[src/rtl/poly_stream_tx_if.sv]
// -----------------------------------------------------------------------------
// poly_stream_tx_if
// Handshake/data bundle between a polynomial source and poly_stream_tx.
//
// Signals:
//   LOAD            source -> tx  request to capture poly_in and start a frame
//   poly_in [Nb]    source -> tx  packed polynomial, coeff i at [i*b+b-1 : i*b]
//   HOLD            source -> tx  stall request while streaming
//   WRITE           tx -> source  one-cycle frame-start strobe
//   data_out_ready  tx -> source  data_out valid this cycle
//   data_out [b]    tx -> source  current coefficient (or checksum beat)
//   busy            tx -> source  frame in progress
//   done            tx -> source  one-cycle end-of-frame pulse
//
// Modports: master = polynomial source side, slave = poly_stream_tx side.
// -----------------------------------------------------------------------------
interface poly_stream_tx_if #(
  parameter int b  = 5,
  parameter int Nb = 40
);
  logic          LOAD;
  logic [Nb-1:0] poly_in;
  logic          HOLD;
  logic          WRITE;
  logic          data_out_ready;
  logic [b-1:0]  data_out;
  logic          busy;
  logic          done;

  modport master (
    output LOAD, poly_in, HOLD,
    input  WRITE, data_out_ready, data_out, busy, done
  );

  modport slave (
    input  LOAD, poly_in, HOLD,
    output WRITE, data_out_ready, data_out, busy, done
  );
endinterface

[src/rtl/poly_stream_tx.sv]
// -----------------------------------------------------------------------------
// poly_stream_tx
// Captures a packed polynomial on LOAD and streams its N coefficients, LSB
// slice first, one per cycle, stallable with HOLD. A frame is:
//   START (WRITE strobe) -> N data beats -> [checksum beat] -> DONE pulse.
//
// Ports:
//   clk    rising-edge clock
//   reset  synchronous active-high reset
//   bus    poly_stream_tx_if.slave (LOAD, poly_in, HOLD in; WRITE,
//          data_out_ready, data_out, busy, done out; all outputs registered)
//
// Build option:
//   POLY_CHECKSUM_EN  when defined, a CHK state appends one beat carrying the
//                     sum of all N coefficients modulo 2^b.
//
// The state register names the phase of the *current* cycle; every output is
// registered from the next state so it lines up with that phase: LOAD seen at
// edge k gives WRITE in cycle k+1 and coeff[0] in cycle k+2 (HOLD low).
// -----------------------------------------------------------------------------
module poly_stream_tx #(
  parameter int p    = 17,
  parameter int N    = 8,
  parameter int logN = 3,
  parameter int b    = 5,
  parameter int Nb   = N * b
) (
  input logic             clk,
  input logic             reset,
  poly_stream_tx_if.slave bus
);

`ifdef POLY_CHECKSUM_EN
  typedef enum logic [2:0] {
    S_IDLE  = 3'd0,
    S_START = 3'd1,
    S_SEND  = 3'd2,
    S_CHK   = 3'd3,
    S_DONE  = 3'd4
  } state_t;
`else
  typedef enum logic [2:0] {
    S_IDLE  = 3'd0,
    S_START = 3'd1,
    S_SEND  = 3'd2,
    S_DONE  = 3'd4
  } state_t;
`endif

  localparam logic [logN-1:0] LAST_IDX = logN'(N - 1);

  // p only exists to keep the parameter set aligned with the polynomial store;
  // an empty g_bad_params block in the hierarchy flags an inconsistent set.
  localparam bit PARAMS_OK = (N == (1 << logN)) && (Nb == N * b) && (p > 1);
  if (!PARAMS_OK) begin : g_bad_params
  end

  // Extract coefficient idx from a packed polynomial.
  function automatic logic [b-1:0] coeff_at(input logic [Nb-1:0] poly,
                                            input logic [logN-1:0] idx);
    logic [Nb-1:0] shifted;
    shifted = poly >> (idx * b);
    return shifted[b-1:0];
  endfunction

  state_t          state_q, state_d;
  logic [Nb-1:0]   shadow_q, shadow_d;
  logic [logN-1:0] idx_q, idx_d;
  // Set once the last beat of the current state has been issued; the index
  // itself stops at N-1 instead of wrapping.
  logic            sent_q, sent_d;
  logic            write_q, write_d;
  logic            ready_q, ready_d;
  logic [b-1:0]    dout_q, dout_d;
  logic            busy_q, busy_d;
  logic            done_q, done_d;
  logic [b-1:0]    coeff_s;
`ifdef POLY_CHECKSUM_EN
  logic [b-1:0]    sum_q, sum_d;
`endif

  // Next-state and next-output logic.
  always_comb begin
    state_d  = state_q;
    shadow_d = shadow_q;
    idx_d    = idx_q;
    sent_d   = sent_q;
    dout_d   = dout_q;
    ready_d  = 1'b0;
`ifdef POLY_CHECKSUM_EN
    sum_d    = sum_q;
`endif
    coeff_s  = coeff_at(shadow_q, idx_q);

    case (state_q)
      S_IDLE, S_DONE: begin
        if (bus.LOAD) begin
          state_d  = S_START;
          shadow_d = bus.poly_in;
          idx_d    = '0;
          sent_d   = 1'b0;
`ifdef POLY_CHECKSUM_EN
          sum_d    = '0;
`endif
        end else begin
          state_d = S_IDLE;
        end
      end

      // The edge leaving START already issues coeff[0] when HOLD is low.
      S_START, S_SEND: begin
        if (sent_q) begin
          sent_d = 1'b0;
`ifdef POLY_CHECKSUM_EN
          state_d = S_CHK;
          if (!bus.HOLD) begin
            dout_d  = sum_q;
            ready_d = 1'b1;
            sent_d  = 1'b1;
          end else begin
            ready_d = 1'b0;
          end
`else
          state_d = S_DONE;
`endif
        end else begin
          state_d = S_SEND;
          if (!bus.HOLD) begin
            dout_d  = coeff_s;
            ready_d = 1'b1;
`ifdef POLY_CHECKSUM_EN
            sum_d   = sum_q + coeff_s;
`endif
            if (idx_q == LAST_IDX) begin
              sent_d = 1'b1;
            end else begin
              idx_d = idx_q + logN'(1'b1);
            end
          end else begin
            ready_d = 1'b0;
          end
        end
      end

`ifdef POLY_CHECKSUM_EN
      S_CHK: begin
        if (sent_q) begin
          state_d = S_DONE;
          sent_d  = 1'b0;
        end else if (!bus.HOLD) begin
          dout_d  = sum_q;
          ready_d = 1'b1;
          sent_d  = 1'b1;
        end else begin
          ready_d = 1'b0;
        end
      end
`endif

      default: begin
        state_d = S_IDLE;
      end
    endcase

    write_d = (state_d == S_START);
`ifdef POLY_CHECKSUM_EN
    busy_d  = (state_d == S_START) || (state_d == S_SEND) || (state_d == S_CHK);
`else
    busy_d  = (state_d == S_START) || (state_d == S_SEND);
`endif
    done_d  = (state_d == S_DONE);
  end

  // State, datapath and output registers.
  always_ff @(posedge clk) begin
    if (reset) begin
      state_q  <= S_IDLE;
      shadow_q <= '0;
      idx_q    <= '0;
      sent_q   <= 1'b0;
      write_q  <= 1'b0;
      ready_q  <= 1'b0;
      dout_q   <= '0;
      busy_q   <= 1'b0;
      done_q   <= 1'b0;
`ifdef POLY_CHECKSUM_EN
      sum_q    <= '0;
`endif
    end else begin
      state_q  <= state_d;
      shadow_q <= shadow_d;
      idx_q    <= idx_d;
      sent_q   <= sent_d;
      write_q  <= write_d;
      ready_q  <= ready_d;
      dout_q   <= dout_d;
      busy_q   <= busy_d;
      done_q   <= done_d;
`ifdef POLY_CHECKSUM_EN
      sum_q    <= sum_d;
`endif
    end
  end

  assign bus.WRITE          = write_q;
  assign bus.data_out_ready = ready_q;
  assign bus.data_out       = dout_q;
  assign bus.busy           = busy_q;
  assign bus.done           = done_q;

endmodule

[src/flat_wrapper.sv]
// flat-port wrapper written by rule: the top's interface ports become plain ports
module poly_stream_tx_flat 
#(
  parameter int p    = 17,
  parameter int N    = 8,
  parameter int logN = 3,
  parameter int b    = 5,
  parameter int Nb   = N * b
)
  (clk, reset, bus_LOAD, bus_poly_in, bus_HOLD, bus_WRITE, bus_data_out_ready, bus_data_out, bus_busy, bus_done);
  poly_stream_tx_if #(.b(b), .Nb(Nb)) bus_i ();
  input logic clk;
  input logic reset;
  input wire logic [$bits(bus_i.LOAD)-1:0] bus_LOAD;
  input wire logic [$bits(bus_i.poly_in)-1:0] bus_poly_in;
  input wire logic [$bits(bus_i.HOLD)-1:0] bus_HOLD;
  output wire logic [$bits(bus_i.WRITE)-1:0] bus_WRITE;
  output wire logic [$bits(bus_i.data_out_ready)-1:0] bus_data_out_ready;
  output wire logic [$bits(bus_i.data_out)-1:0] bus_data_out;
  output wire logic [$bits(bus_i.busy)-1:0] bus_busy;
  output wire logic [$bits(bus_i.done)-1:0] bus_done;
  assign bus_i.LOAD = bus_LOAD;
  assign bus_i.poly_in = bus_poly_in;
  assign bus_i.HOLD = bus_HOLD;
  assign bus_WRITE = bus_i.WRITE;
  assign bus_data_out_ready = bus_i.data_out_ready;
  assign bus_data_out = bus_i.data_out;
  assign bus_busy = bus_i.busy;
  assign bus_done = bus_i.done;
  poly_stream_tx #(.p(p), .N(N), .logN(logN), .b(b), .Nb(Nb)) u_core (.clk(clk), .reset(reset), .bus(bus_i));
endmodule
[config.mk]
export PLATFORM = ihp-sg13g2
export DESIGN_NAME = poly_stream_tx_flat
export DESIGN_NICKNAME = d
export VERILOG_FILES = /design/src/rtl/poly_stream_tx_if.sv /design/src/rtl/poly_stream_tx.sv /design/src/flat_wrapper.sv
export SDC_FILE = /design/constraint.sdc
export NUM_CORES = 1
export LEC_CHECK = 0
export BUFFER_PORTS_ARGS = -buffer_cell sg13g2_buf_1
export CAP_MARGIN = 20
export CORE_AREA = 20 20 115 118
export CTS_BUF_LIST = sg13g2_buf_16
export DETAILED_ROUTE_END_ITERATION = 7
export DIE_AREA = 0 0 135 138
export PLACE_DENSITY_LB_ADDON = 0.1
export SLEW_MARGIN = 40
export SYNTH_ARGS = -nofsm -noshare
export SYNTH_HDL_FRONTEND = slang
export SYNTH_SLANG_ARGS = --single-unit
[constraint.sdc]
create_clock -name clk -period 1.1 [get_ports clk]
set_input_delay 0.055 -clock clk [delete_from_list [all_inputs] [get_ports clk]]
set_output_delay 0.055 -clock clk [all_outputs]
set_load 0.1 [all_outputs]
* Word level (Yosys, flattened, before mapping) *
Index checks and enable logic that the tools add are counted.

storage, ports and cells
  register bits after elaboration = 56
  output and inout port bits = 9
  logic and storage cells = 50

operators by class
  add/sub/neg operators = 1
  multiply operators = 1
  eq/ne operators = 11
  shift operators = 1
  multiplexer cells = 14
  bitwise operators = 3
  reduce and logical (&&, ||, !) cells = 10

operator list
  operator               number
  $shr A40 B6 Y5         1
  $mux W3                5
  $pmux W3 S2            2
  $eq A3 B3 Y1 const B   3
  $ne A2 B2 Y1 const B   4
  $eq A3 B1 Y1 const B   2
  $eq A3 B2 Y1 const B   2
  $mul A3 B3 Y6 const B  1
  $mux W1                6
  $reduce_and A5 Y1      1
  $reduce_and A2 Y1      2
  $reduce_or A2 Y1       2
  $add A3 B1 Y3 const B  1
  $logic_not A3 Y1       1
  $not A1 Y1             3
  $reduce_and A3 Y1      1
  $reduce_or A3 Y1       1
  $pmux W1 S2            1
  $reduce_bool A2 Y1     1
  $logic_or A1 B1 Y1     1

* Longest topological paths before layout *
Gate-level depths: netlist (run 1).

  depth after elaboration = 5
  depth in mapped cells = 6
  gate-level depth less buffers = 4

* Worst setup path after synthesis (run 1) *
Ideal clock, no wire load.

  path type = flip-flop to flip-flop
  from = reg u_core.state_q[0]
  to = reg u_core.idx_q[1]
  library setup time = 128 ps
  data arrival time = 1093 ps
  data required time = 972 ps
  path slack = -121 ps
  stages on the path, launching flop included = 5
  path buffers = 0
  cell sequence = dfrbpq_1 -> xnor2_1 -> or4_2 -> or4_1 -> o21ai_1

on the way
  longest elaborated chain between the ends = 4
  elaborated cells on any way between the ends = 13
  those cells by class = eq/ne: 7; mux: 1; reduce/logical: 5

RTL lines
  item                                                                        line                   source
  from (decl)                                                                 poly_stream_tx.sv:66   state_t state_q, state_d;
  from (signal assigned)                                                      poly_stream_tx.sv:190  state_q <= state_d;
  $eq A3 B1 Y1 (tied with other cells)                                        poly_stream_tx.sv:95   case (state_q)
  $reduce_or A2 Y1                                                            poly_stream_tx.sv:95
  $ne A2 B2 Y1 (no source line) / $reduce_bool A2 Y1 (equally long branches)  n/a
  $reduce_and A5 Y1 (no source line)                                          n/a
  to (signal assigned)                                                        poly_stream_tx.sv:192  idx_q <= idx_d;
  to (decl)                                                                   poly_stream_tx.sv:68   logic [logN-1:0] idx_q, idx_d;

Parallel ways exist; a longest one is shown, timed or not.
A chain may end at the register's enable or synchronous reset.

* Worst setup path after layout (run 1) *
  from = reg u_core.state_q[0]
  to = reg u_core.dout_q[2], in the netlist u_core.bus.data_out[2]

on the way
  longest elaborated chain between the ends = 3
  elaborated cells on any way between the ends = 4
  those cells by class = eq/ne: 2; reduce/logical: 2

RTL lines
  item                                                 line                   source
  $eq A3 B1 Y1 / $eq A3 B2 Y1 (equally long branches)  poly_stream_tx.sv:95
  $reduce_or A2 Y1 *                                   poly_stream_tx.sv:95
  $reduce_and A3 Y1 (no source line) *                 n/a
  to (signal assigned)                                 poly_stream_tx.sv:196  dout_q <= dout_d;
  to (decl)                                            poly_stream_tx.sv:74   logic [b-1:0] dout_q, dout_d;

Mark *: on every way between the ends. The rest lies on a longest branch, timed or not.

==> results of run 1 <==
## per-layer routing
metal / GRT usage, % / part of all wire (%) / vias to the layer above
Metal5: 0 / 0 / -
Metal4: 0 / 2.1 / 0
Metal3: 10.2 / 42 / 25
Metal2: 17.3 / 56 / 876
Metal1: - / - / 1141
## path summary, 6_finish.rpt
kind                                  to  slack, ns  depth (start not counted)
setup / recovery  u_core.bus.data_out[2]       0.12                          6
hold / removal       u_core.shadow_q[19]       0.06                          3
hold reg to reg      u_core.shadow_q[30]       0.30                          2
setup reg to reg  u_core.bus.data_out[2]       0.12                          6
## cells by family (layout without fill, tap and decap cells)
| logic type | Yosys count | count (layout) | synth area share, % |
|---|---|---|---|
| buffers and inverters | 24 | 105 | 7.08 |
| AOI/OAI and AO/OA | 61 | 61 | 11.9 |
| DFF | 54 | 54 | 55.2 |
| xor gates and xnor gates | 1 | 1 | 0.303 |
| other | 1 | 54 | 0.152 |
| muxes | 10 | 10 | 7.95 |
| and+or+nand+nor | 106 | 106 | 17.4 |
## sequential cells by signal, summed over array words and instances, names as in the netlist
register,flops
u_core.bus.busy,1
u_core.bus.data_out_ready,1
u_core.state_q,3
u_core.sent_q,1
u_core.idx_q,3
u_core.bus.data_out,5
u_core.shadow_q,40
## final cells by class
class | instances | area, um^2
Clock inverter | 2 | 10.9
Inverter | 4 | 23.6
Fill cell | 450 | 2960
Clock buffer | 9 | 408
Tie cell | 54 | 392
Timing Repair Buffer | 90 | 697
Sequential cell | 54 | 2650
Multi-Input combinational cell | 178 | 1800
## power by group through the flow
stage | clock, mW | sequential (mW) | combinational (mW)
after global placement | 0 | 2.89 | 0.511
after floorplan | 0 | 2.97 | 0.334
after global routing | 1.84 | 2.88 | 0.569
after detailed placement | 0 | 2.89 | 0.517
final | 1.75 | 2.87 | 0.518
after CTS | 1.77 | 2.87 | 0.520
## cell usage in the layout (no fill, tap or decap), types with 2 or more instances in the layout
cell type  count
buf_2          6
buf_1         82
buf_8          2
o21ai_1        7
nor3_1         4
nand2_1       82
buf_16         9
nor2_1         4
tiehi         54
mux4_1        10
and2_1         7
inv_1          5
nand3_1        3
a21oi_1       51
dfrbpq_1      53
## worst max-delay path: stages (launching register included)
cell and delay (ns):
dfrbpq_2 0.19, xnor2_1 0.13, nor4_2 0.13, buf_1 0.13, buf_2 0.13, o21ai_1 0.07, a21oi_1 0.07
==> results.yml, run 1 <==
layout:
  fin_nets: 435
  utilization_pct: 66.9
  final_cells: 391
  area_growth_pct: 24.8
  final_area_um2: 5980
  drive_above_1_share_pct: 5.88
  num_antenna_cells: 0
routing:
  drt-total-wl_mm: 8.67
  drc: 0
  vias: 2042
  wl_metal4_um: 182
  antenna_left: 0
  wl_metal2_mm: 4.84
  drtIter0Drc: 90
  dr_wl_metal3_mm: 3.65
  routedWlPerCell_um: 22.2
  drtPass1Iterations: 4
  via_per_inst: 5.22
die:
  die_h_um: 138
  n_tap_cell: 0
  die_area_um2: 18600
  io_pins: 53
  rows: 25
  core_um2: 8940
  start_util_pct: 53.6
  die_w_um: 135
timing:
  fin_hold_ws_ns: 0.0569
  hold_viol: 0
  fin_tns_setup_ns: 0
  min_period_ns: 0.979
  rsz0062_at_grt: "no"
  tightestPinTransition_ns: 0.422
  slew_headroom_pct: 83.2
  skew_ns: 0.00193
  drv_fanout: 0
  finalCritPeriodShare_pct: 89.0
  setup_viol: 0
  max_freq_ghz: 1.02
  setup_slack_ns: 0.121
  drv_slew: 0
synthesis:
  netlist.area_leader.share_pct: 55.2
  syn_avg_cell_area_um2: 18.6
  synth_area_leaders: "dfrbpq_1, nand2_1, a21oi_1, mux4_1, buf_8"
  synth_cell_types: 27
  synth-main-ff-cell: "dfrbpq_1"
  ys_warn_count: 1
  synth_seq_area_share_pct: 55.2
  synth_commonest_cells: "nand2_1, dfrbpq_1, a21oi_1"
  netlist_area_um2: 4790
  synth_top_area_cell: "dfrbpq_1"
  ys_ff_latch: 54
  netlist_instances: 257
  yosysMostFrequentCell: "nand2_1"
cts:
  h-tree-depth: 3
  max-clock-path-buffers: 2
  cts.sinks: 54
  clockRootBuffer: "buf_16"
  cts_tree: "built"
  insertion_delay_ns: 0.16
  clkTransAtPathRegs_ns: 0.02
  cts_resized: 0
  ctsHoldBuffers: 0
  post-cts-setup-buffers: 0
  cts_buffers: 9
setup_path:
  r2r-start: "u_core.state_q[0]"
  endpoint_kind: "register"
  arrival_ns: 1.02
  start_kind: "register"
  critPathLaunch: "u_core.state_q[0]"
  critPathRequiredTime_ns: 1.14
  path_max_fanout: 8
  critical_path_class: "reg -> reg"
power:
  p_int_mw: 4.23
  power.density_nw_per_um2: 861
  p_switching_mw: 0.914
  netSwitchingFraction_pct: 17.8
  irDropWorstVdd_mv: 17.3
  seqPwrFrac_pct: 55.9
  p_leak_nw: 216
  pwr-share-clk_pct: 34.1
  p_total_mw: 5.14
  power_frac_comb_pct: 10.1
placed_design:
  placed_cells: 380
  hpwl_mm: 7.00
  dpl_cell_area_um2: 5560
  port_buffers: 52
  place_congestion: 0.493
  pre_cts_ws_ns: 0.138
run_status:
  status: "complete, no violations"
worst_hold_path:
  min-delay-start: "bus_poly_in[19]"
  hold_class: "in -> reg"
global_routing:
  antenna_found_initial: 0
  grt_util_all_layers_pct: 6.67
  grt_pass1_vias: 2164
  grt_start_max_net_pins: 9
  gr-total-overflow: 0
  grt_pass1_wl_mm: 13.7
job:
  max-cap-violations: 0
Power figures use the tool's default switching activity.
==> inputs of run 2 (changes only) <==
--- a/config.mk
+++ b/config.mk
@@ -7,10 +7,11 @@
 export LEC_CHECK = 0
 export BUFFER_PORTS_ARGS = -buffer_cell sg13g2_buf_1
 export CAP_MARGIN = 20
-export CORE_AREA = 20 20 115 118
+export CORE_AREA = 18 18 113 116
 export CTS_BUF_LIST = sg13g2_buf_16
 export DETAILED_ROUTE_END_ITERATION = 7
-export DIE_AREA = 0 0 135 138
+export DIE_AREA = 0 0 131 134
+export MAX_ROUTING_LAYER = Metal4
 export PLACE_DENSITY_LB_ADDON = 0.1
 export SLEW_MARGIN = 40
 export SYNTH_ARGS = -nofsm -noshare
==> constraint.sdc (replaced) <==
create_clock -name clk -period 1.05 [get_ports clk]
set_input_delay 0.0525 -clock clk [delete_from_list [all_inputs] [get_ports clk]]
set_output_delay 0.0525 -clock clk [all_outputs]
set_load 0.1 [all_outputs]
==> results.yml, run 2 (synthesis results as in run 1) <==
cts:
  max-clock-path-buffers: 2
  cts_buffers: 9
  clkTransAtPathRegs_ns: 0.02
  post-cts-setup-buffers: 0
  insertion_delay_ns: 0.16
  cts_tree: "built"
  ctsHoldBuffers: 0
  cts.sinks: 54
  clockRootBuffer: "buf_16"
  h-tree-depth: 3
layout:
  fin_nets: 431
  num_antenna_cells: 0
  final_cells: 387
  largest_reg_flops: 40
  final_common_cell: "nand2_1"
  fillCellCount: 441
  final_area_um2: 5990
  area_growth_pct: 25.0
  drive_above_1_share_pct: 7.49
  regMostFlops: "u_core.shadow_q"
  seq_area_um2: 2650
  multi_input_area_um2: 1800
  final_cell_mix: "nand2_1, buf_1, tiehi"
global_routing:
  grt_pass1_vias: 2188
  gr-total-overflow: 0
  grt_util_all_layers_pct: 9.62
  grt_pass1_wl_mm: 13.4
  grt_start_max_net_pins: 9
  antenna_found_initial: 0
placed_design:
  place_congestion: 0.602
  placed_cells: 376
  dpl_cell_area_um2: 5560
  port_buffers: 52
  hpwl_mm: 6.61
run_status:
  status: "complete, no violations"
timing:
  fin_tns_setup_ns: 0
  slew_headroom_pct: 82.7
  skew_ns: 0.00273
  hold_viol: 0
  drv_slew: 0
  setup_viol: 0
  drv_fanout: 0
  tightestPinTransition_ns: 0.435
  finalCritPeriodShare_pct: 92.8
  min_period_ns: 0.975
  max_freq_ghz: 1.03
die:
  die_area_um2: 17600
  io_pins: 53
  start_util_pct: 53.6
  core_um2: 8940
  rows: 25
  die_h_um: 134
  n_tap_cell: 0
  die_w_um: 131
power:
  p_total_mw: 5.38
  power.density_nw_per_um2: 899
  irDropWorstVdd_mv: 8.05
  p_leak_nw: 218
routing:
  drc: 0
  vias: 2023
  drtPass1Iterations: 4
  via_per_inst: 5.23
  antenna_left: 0
  drtIter0Drc: 91
  routedWlPerCell_um: 21.1
  drt-total-wl_mm: 8.17
setup_path:
  arrival_ns: 1.01
  path_max_fanout: 8
  critical_path_class: "reg -> reg"
  endpoint_kind: "register"
  start_kind: "register"
  critPathRequiredTime_ns: 1.08
job:
  max-cap-violations: 0
worst_hold_path:
  hold_class: "in -> reg"
-- run 2: cell count changes in the layout (fill, tap and decap cells not counted), sizes merged --
cell,before,now
buf,99,95
-- run 2: path summary, 6_finish.rpt --
check | slack, ns | depth (start not counted) | endpoint | from
max | 0.08 | 5 | u_core.bus.data_out[4] | u_core.state_q[0]
min | 0.06 | 3 | u_core.shadow_q[32] | bus_poly_in[32]
max reg2reg | 0.08 | 5 | u_core.bus.data_out[4] | u_core.state_q[0]
min reg2reg | 0.30 | 2 | u_core.shadow_q[9] | u_core.shadow_q[9]
-- run 2: final cells by class --
type                            count  share of cell area (%)
Timing Repair Buffer               86                    11.8
Multi-Input combinational cell    178                    30.1
Sequential cell                    54                    44.2
Clock inverter                      2                   0.182
Clock buffer                        9                    6.82
Inverter                            4                   0.394
Tie cell                           54                    6.54
-- run 2: power breakdown --
| group | total (mW) | switching (mW) | internal [mW] |
|---|---|---|---|
| sequential | 3.01 | 0.0470 | 2.96 |
| combinational | 0.547 | 0.326 | 0.221 |
| clock | 1.82 | 0.573 | 1.25 |
-- run 2: worst max-delay path: stages (launching register included) --
cell	delay [ns]
dfrbpq_2	0.19
xnor2_1	0.13
nor4_2	0.19
buf_2	0.18
o21ai_1	0.08
a21oi_1	0.08
-- run 2: through the flow --
| stage | utilization, % | setup WS, ns | hold WS (ns) |
|---|---|---|---|
| finish | 67.0 | 0.0754 | 0.0553 |
| global placement | 62.3 | 0.104 | 0.218 |
| detailed placement | 62.3 | 0.0653 | 0.222 |
| CTS | 66.9 | 0.0510 | 0.0442 |
| floorplan | - | 0.00219 | 0.139 |
| global route | 67.0 | -0.000489 | 0.0508 |
-- run 2: timing repair --
| action | 4_1_cts | 5_1_grt |
|---|---|---|
| endpoints found under the hold margin | 0 | 0 |
| gates resized for setup | 0 | 3 |
| endpoints found under the setup margin | 0 | 11 |
-- run 2: layer usage --
metal | GRT usage [%] | wire length (um) | vias to the layer above
Metal3 | 10.6 | 3590 | 22
Metal5 | - | 0 | -
Metal2 | 17.9 | 4490 | 871
Metal1 | - | - | 1130
Metal4 | 0 | 84 | 0
==> inputs of run 3 (changes only) <==
--- a/config.mk
+++ b/config.mk
@@ -5,6 +5,7 @@
 export SDC_FILE = /design/constraint.sdc
 export NUM_CORES = 1
 export LEC_CHECK = 0
+export ABC_AREA = 1
 export BUFFER_PORTS_ARGS = -buffer_cell sg13g2_buf_1
 export CAP_MARGIN = 20
 export CORE_AREA = 18 18 113 116
@@ -13,6 +14,7 @@
 export DIE_AREA = 0 0 131 134
 export MAX_ROUTING_LAYER = Metal4
 export PLACE_DENSITY_LB_ADDON = 0.1
+export RECOVER_POWER = 25
 export SLEW_MARGIN = 40
 export SYNTH_ARGS = -nofsm -noshare
 export SYNTH_HDL_FRONTEND = slang
==> results.yml, run 3 <==
layout:
  area_growth_pct: 28.9
  final_area_um2: 6150
  utilization_pct: 68.8
  regMostFlops: "u_core.shadow_q"
  final_common_cell: "buf_1"
  num_antenna_cells: 0
  final_cell_mix: "buf_1, a21oi_1, inv_1, dfrbpq_1, tiehi"
  fin_nets: 492
  largest_reg_flops: 40
  drive_above_1_share_pct: 6.84
routing:
  drtPass1Iterations: 5
  drt-total-wl_mm: 8.88
  antenna_left: 0
  routedWlPerCell_um: 19.6
  drc: 0
  via_per_inst: 5.08
  vias: 2301
  drtIter0Drc: 105
cts:
  clkTransAtPathRegs_ns: 0.02
  cts_resized: 0
  clockRootBuffer: "buf_16"
  cts.sinks: 54
  h-tree-depth: 3
  cts_buffers: 9
  insertion_delay_ns: 0.16
  cts_tree: "built"
  post-cts-setup-buffers: 0
  ctsHoldBuffers: 0
  max-clock-path-buffers: 2
timing:
  setup_viol: 0
  slew_headroom_pct: 83.2
  fin_hold_ws_ns: 0.0583
  skew_ns: 0.00158
  min_period_ns: 0.959
  max_freq_ghz: 1.04
  drv_fanout: 0
  fin_tns_setup_ns: 0
  rsz0062_at_grt: "no"
  finalCritPeriodShare_pct: 91.3
  drv_slew: 0
  hold_viol: 0
  tightestPinTransition_ns: 0.421
placed_design:
  dpl_cell_area_um2: 5700
  hpwl_mm: 7.35
  place_congestion: 0.598
  port_buffers: 52
power:
  irDropWorstVdd_mv: 7.59
  p_total_mw: 5.41
  p_leak_nw: 203
  power.density_nw_per_um2: 880
synthesis:
  synth_cell_types: 20
  ys_ff_latch: 54
  netlist_area_um2: 4770
  synth_comb_area_leader: "compound AO/OA/AOI/OAI gates"
  netlist_instances: 314
  synth_seq_area_share_pct: 55.5
  synth_compound_area_share_pct: 21.6
  syn_avg_cell_area_um2: 15.2
  synth.area.mux_share_pct: 0
  yosysMostFrequentCell: "a21oi_1"
  ys_warn_count: 1
  synth_top_area_cell: "dfrbpq_1"
  synth_commonest_cells: "a21oi_1, dfrbpq_1, o21ai_1"
  synth-main-ff-cell: "dfrbpq_1"
  synth_area_leaders: "dfrbpq_1, a21oi_1, o21ai_1, inv_1, nor2_1"
  synth-xor-area-share_pct: 0
  netlist.area_leader.share_pct: 55.5
  yosys.area_share.simple_pct: 13.4
global_routing:
  gr-total-overflow: 0
  grt_util_all_layers_pct: 10.6
  grt_pass1_wl_mm: 14.6
  grt_start_max_net_pins: 9
  antenna_found_initial: 0
  grt_pass1_vias: 2408
setup_path:
  critPathRequiredTime_ns: 1.09
  reg2reg_slack_ns: 0.09
  critical_path_class: "reg -> reg"
  critPathLaunch: "u_core.idx_q[2]"
  arrival_ns: 1.00
  r2r-start: "u_core.idx_q[2]"
  endpoint_kind: "register"
  path_max_fanout: 7
  start_kind: "register"
die:
  core_um2: 8940
  start_util_pct: 53.4
  rows: 25
  die_w_um: 131
  die_h_um: 134
  io_pins: 53
  n_tap_cell: 0
  die_area_um2: 17600
job:
  max-cap-violations: 0
worst_hold_path:
  hold_class: "in -> reg"
  min-delay-start: "bus_HOLD"
run_status:
  status: "complete, no violations"
## run 3: changes by cell type after synthesis, moves of 7 or more
cell | before | now
mux4_1 | 10 | 0
nor2_1 | 4 | 28
and2_1 | 7 | 0
inv_1 | 3 | 47
nand2_1 | 82 | 21
o21ai_1 | 7 | 48
a21oi_1 | 51 | 63
## run 3: metal layers
layer,track usage (%),wire [um],up-vias
Metal5,-,0,-
Metal1,-,-,1288
Metal3,10.7,3710,54
Metal4,0.276,372,0
Metal2,20.9,4800,959
## run 3: through the flow
step,std cells,worst slack (ns)
2_1_floorplan,367,0.00460
3_3_place_gp,437,0.114
3_5_place_dp,437,0.0655
4_1_cts,453,0.0497
5_1_grt,453,0.00877
6_report,453,0.0912
## run 3: area by class of cell
cell class / count / area, um^2
Timing Repair Buffer: 89 / 720
Fill cell: 465 / 2790
Inverter: 49 / 274
Clock inverter: 7 / 38.1
Clock buffer: 9 / 408
Tie cell: 54 / 392
Sequential cell: 54 / 2650
Multi-Input combinational cell: 191 / 1670
## run 3: power breakdown
| group | switching (mW) | internal, mW |
|---|---|---|
| clock | 0.585 | 1.27 |
| sequential | 0.0556 | 2.99 |
| combinational | 0.342 | 0.167 |
| total | 0.983 | 4.43 |
## run 3: critical path, stage by stage (launching register included)
cell and delay [ns]:
dfrbpq_1 0.24, buf_1 0.18, nor2_1 0.08, nor3_1 0.13, a21oi_1 0.07, nand3_1 0.05, nor2b_1 0.09
## run 3: worst paths after layout
path	to	depth (start not counted)
worst max-delay path	u_core.bus.data_out[2]	6
worst min-delay path	u_core.bus.data_out_ready	2
worst max register to register	u_core.bus.data_out[2]	6
worst min register to register	u_core.shadow_q[12]	2
## run 3: logic make-up after synthesis
family,after synthesis
other cells,1
buf+inv,68
compound gates,113
simple gates,78
flops,54
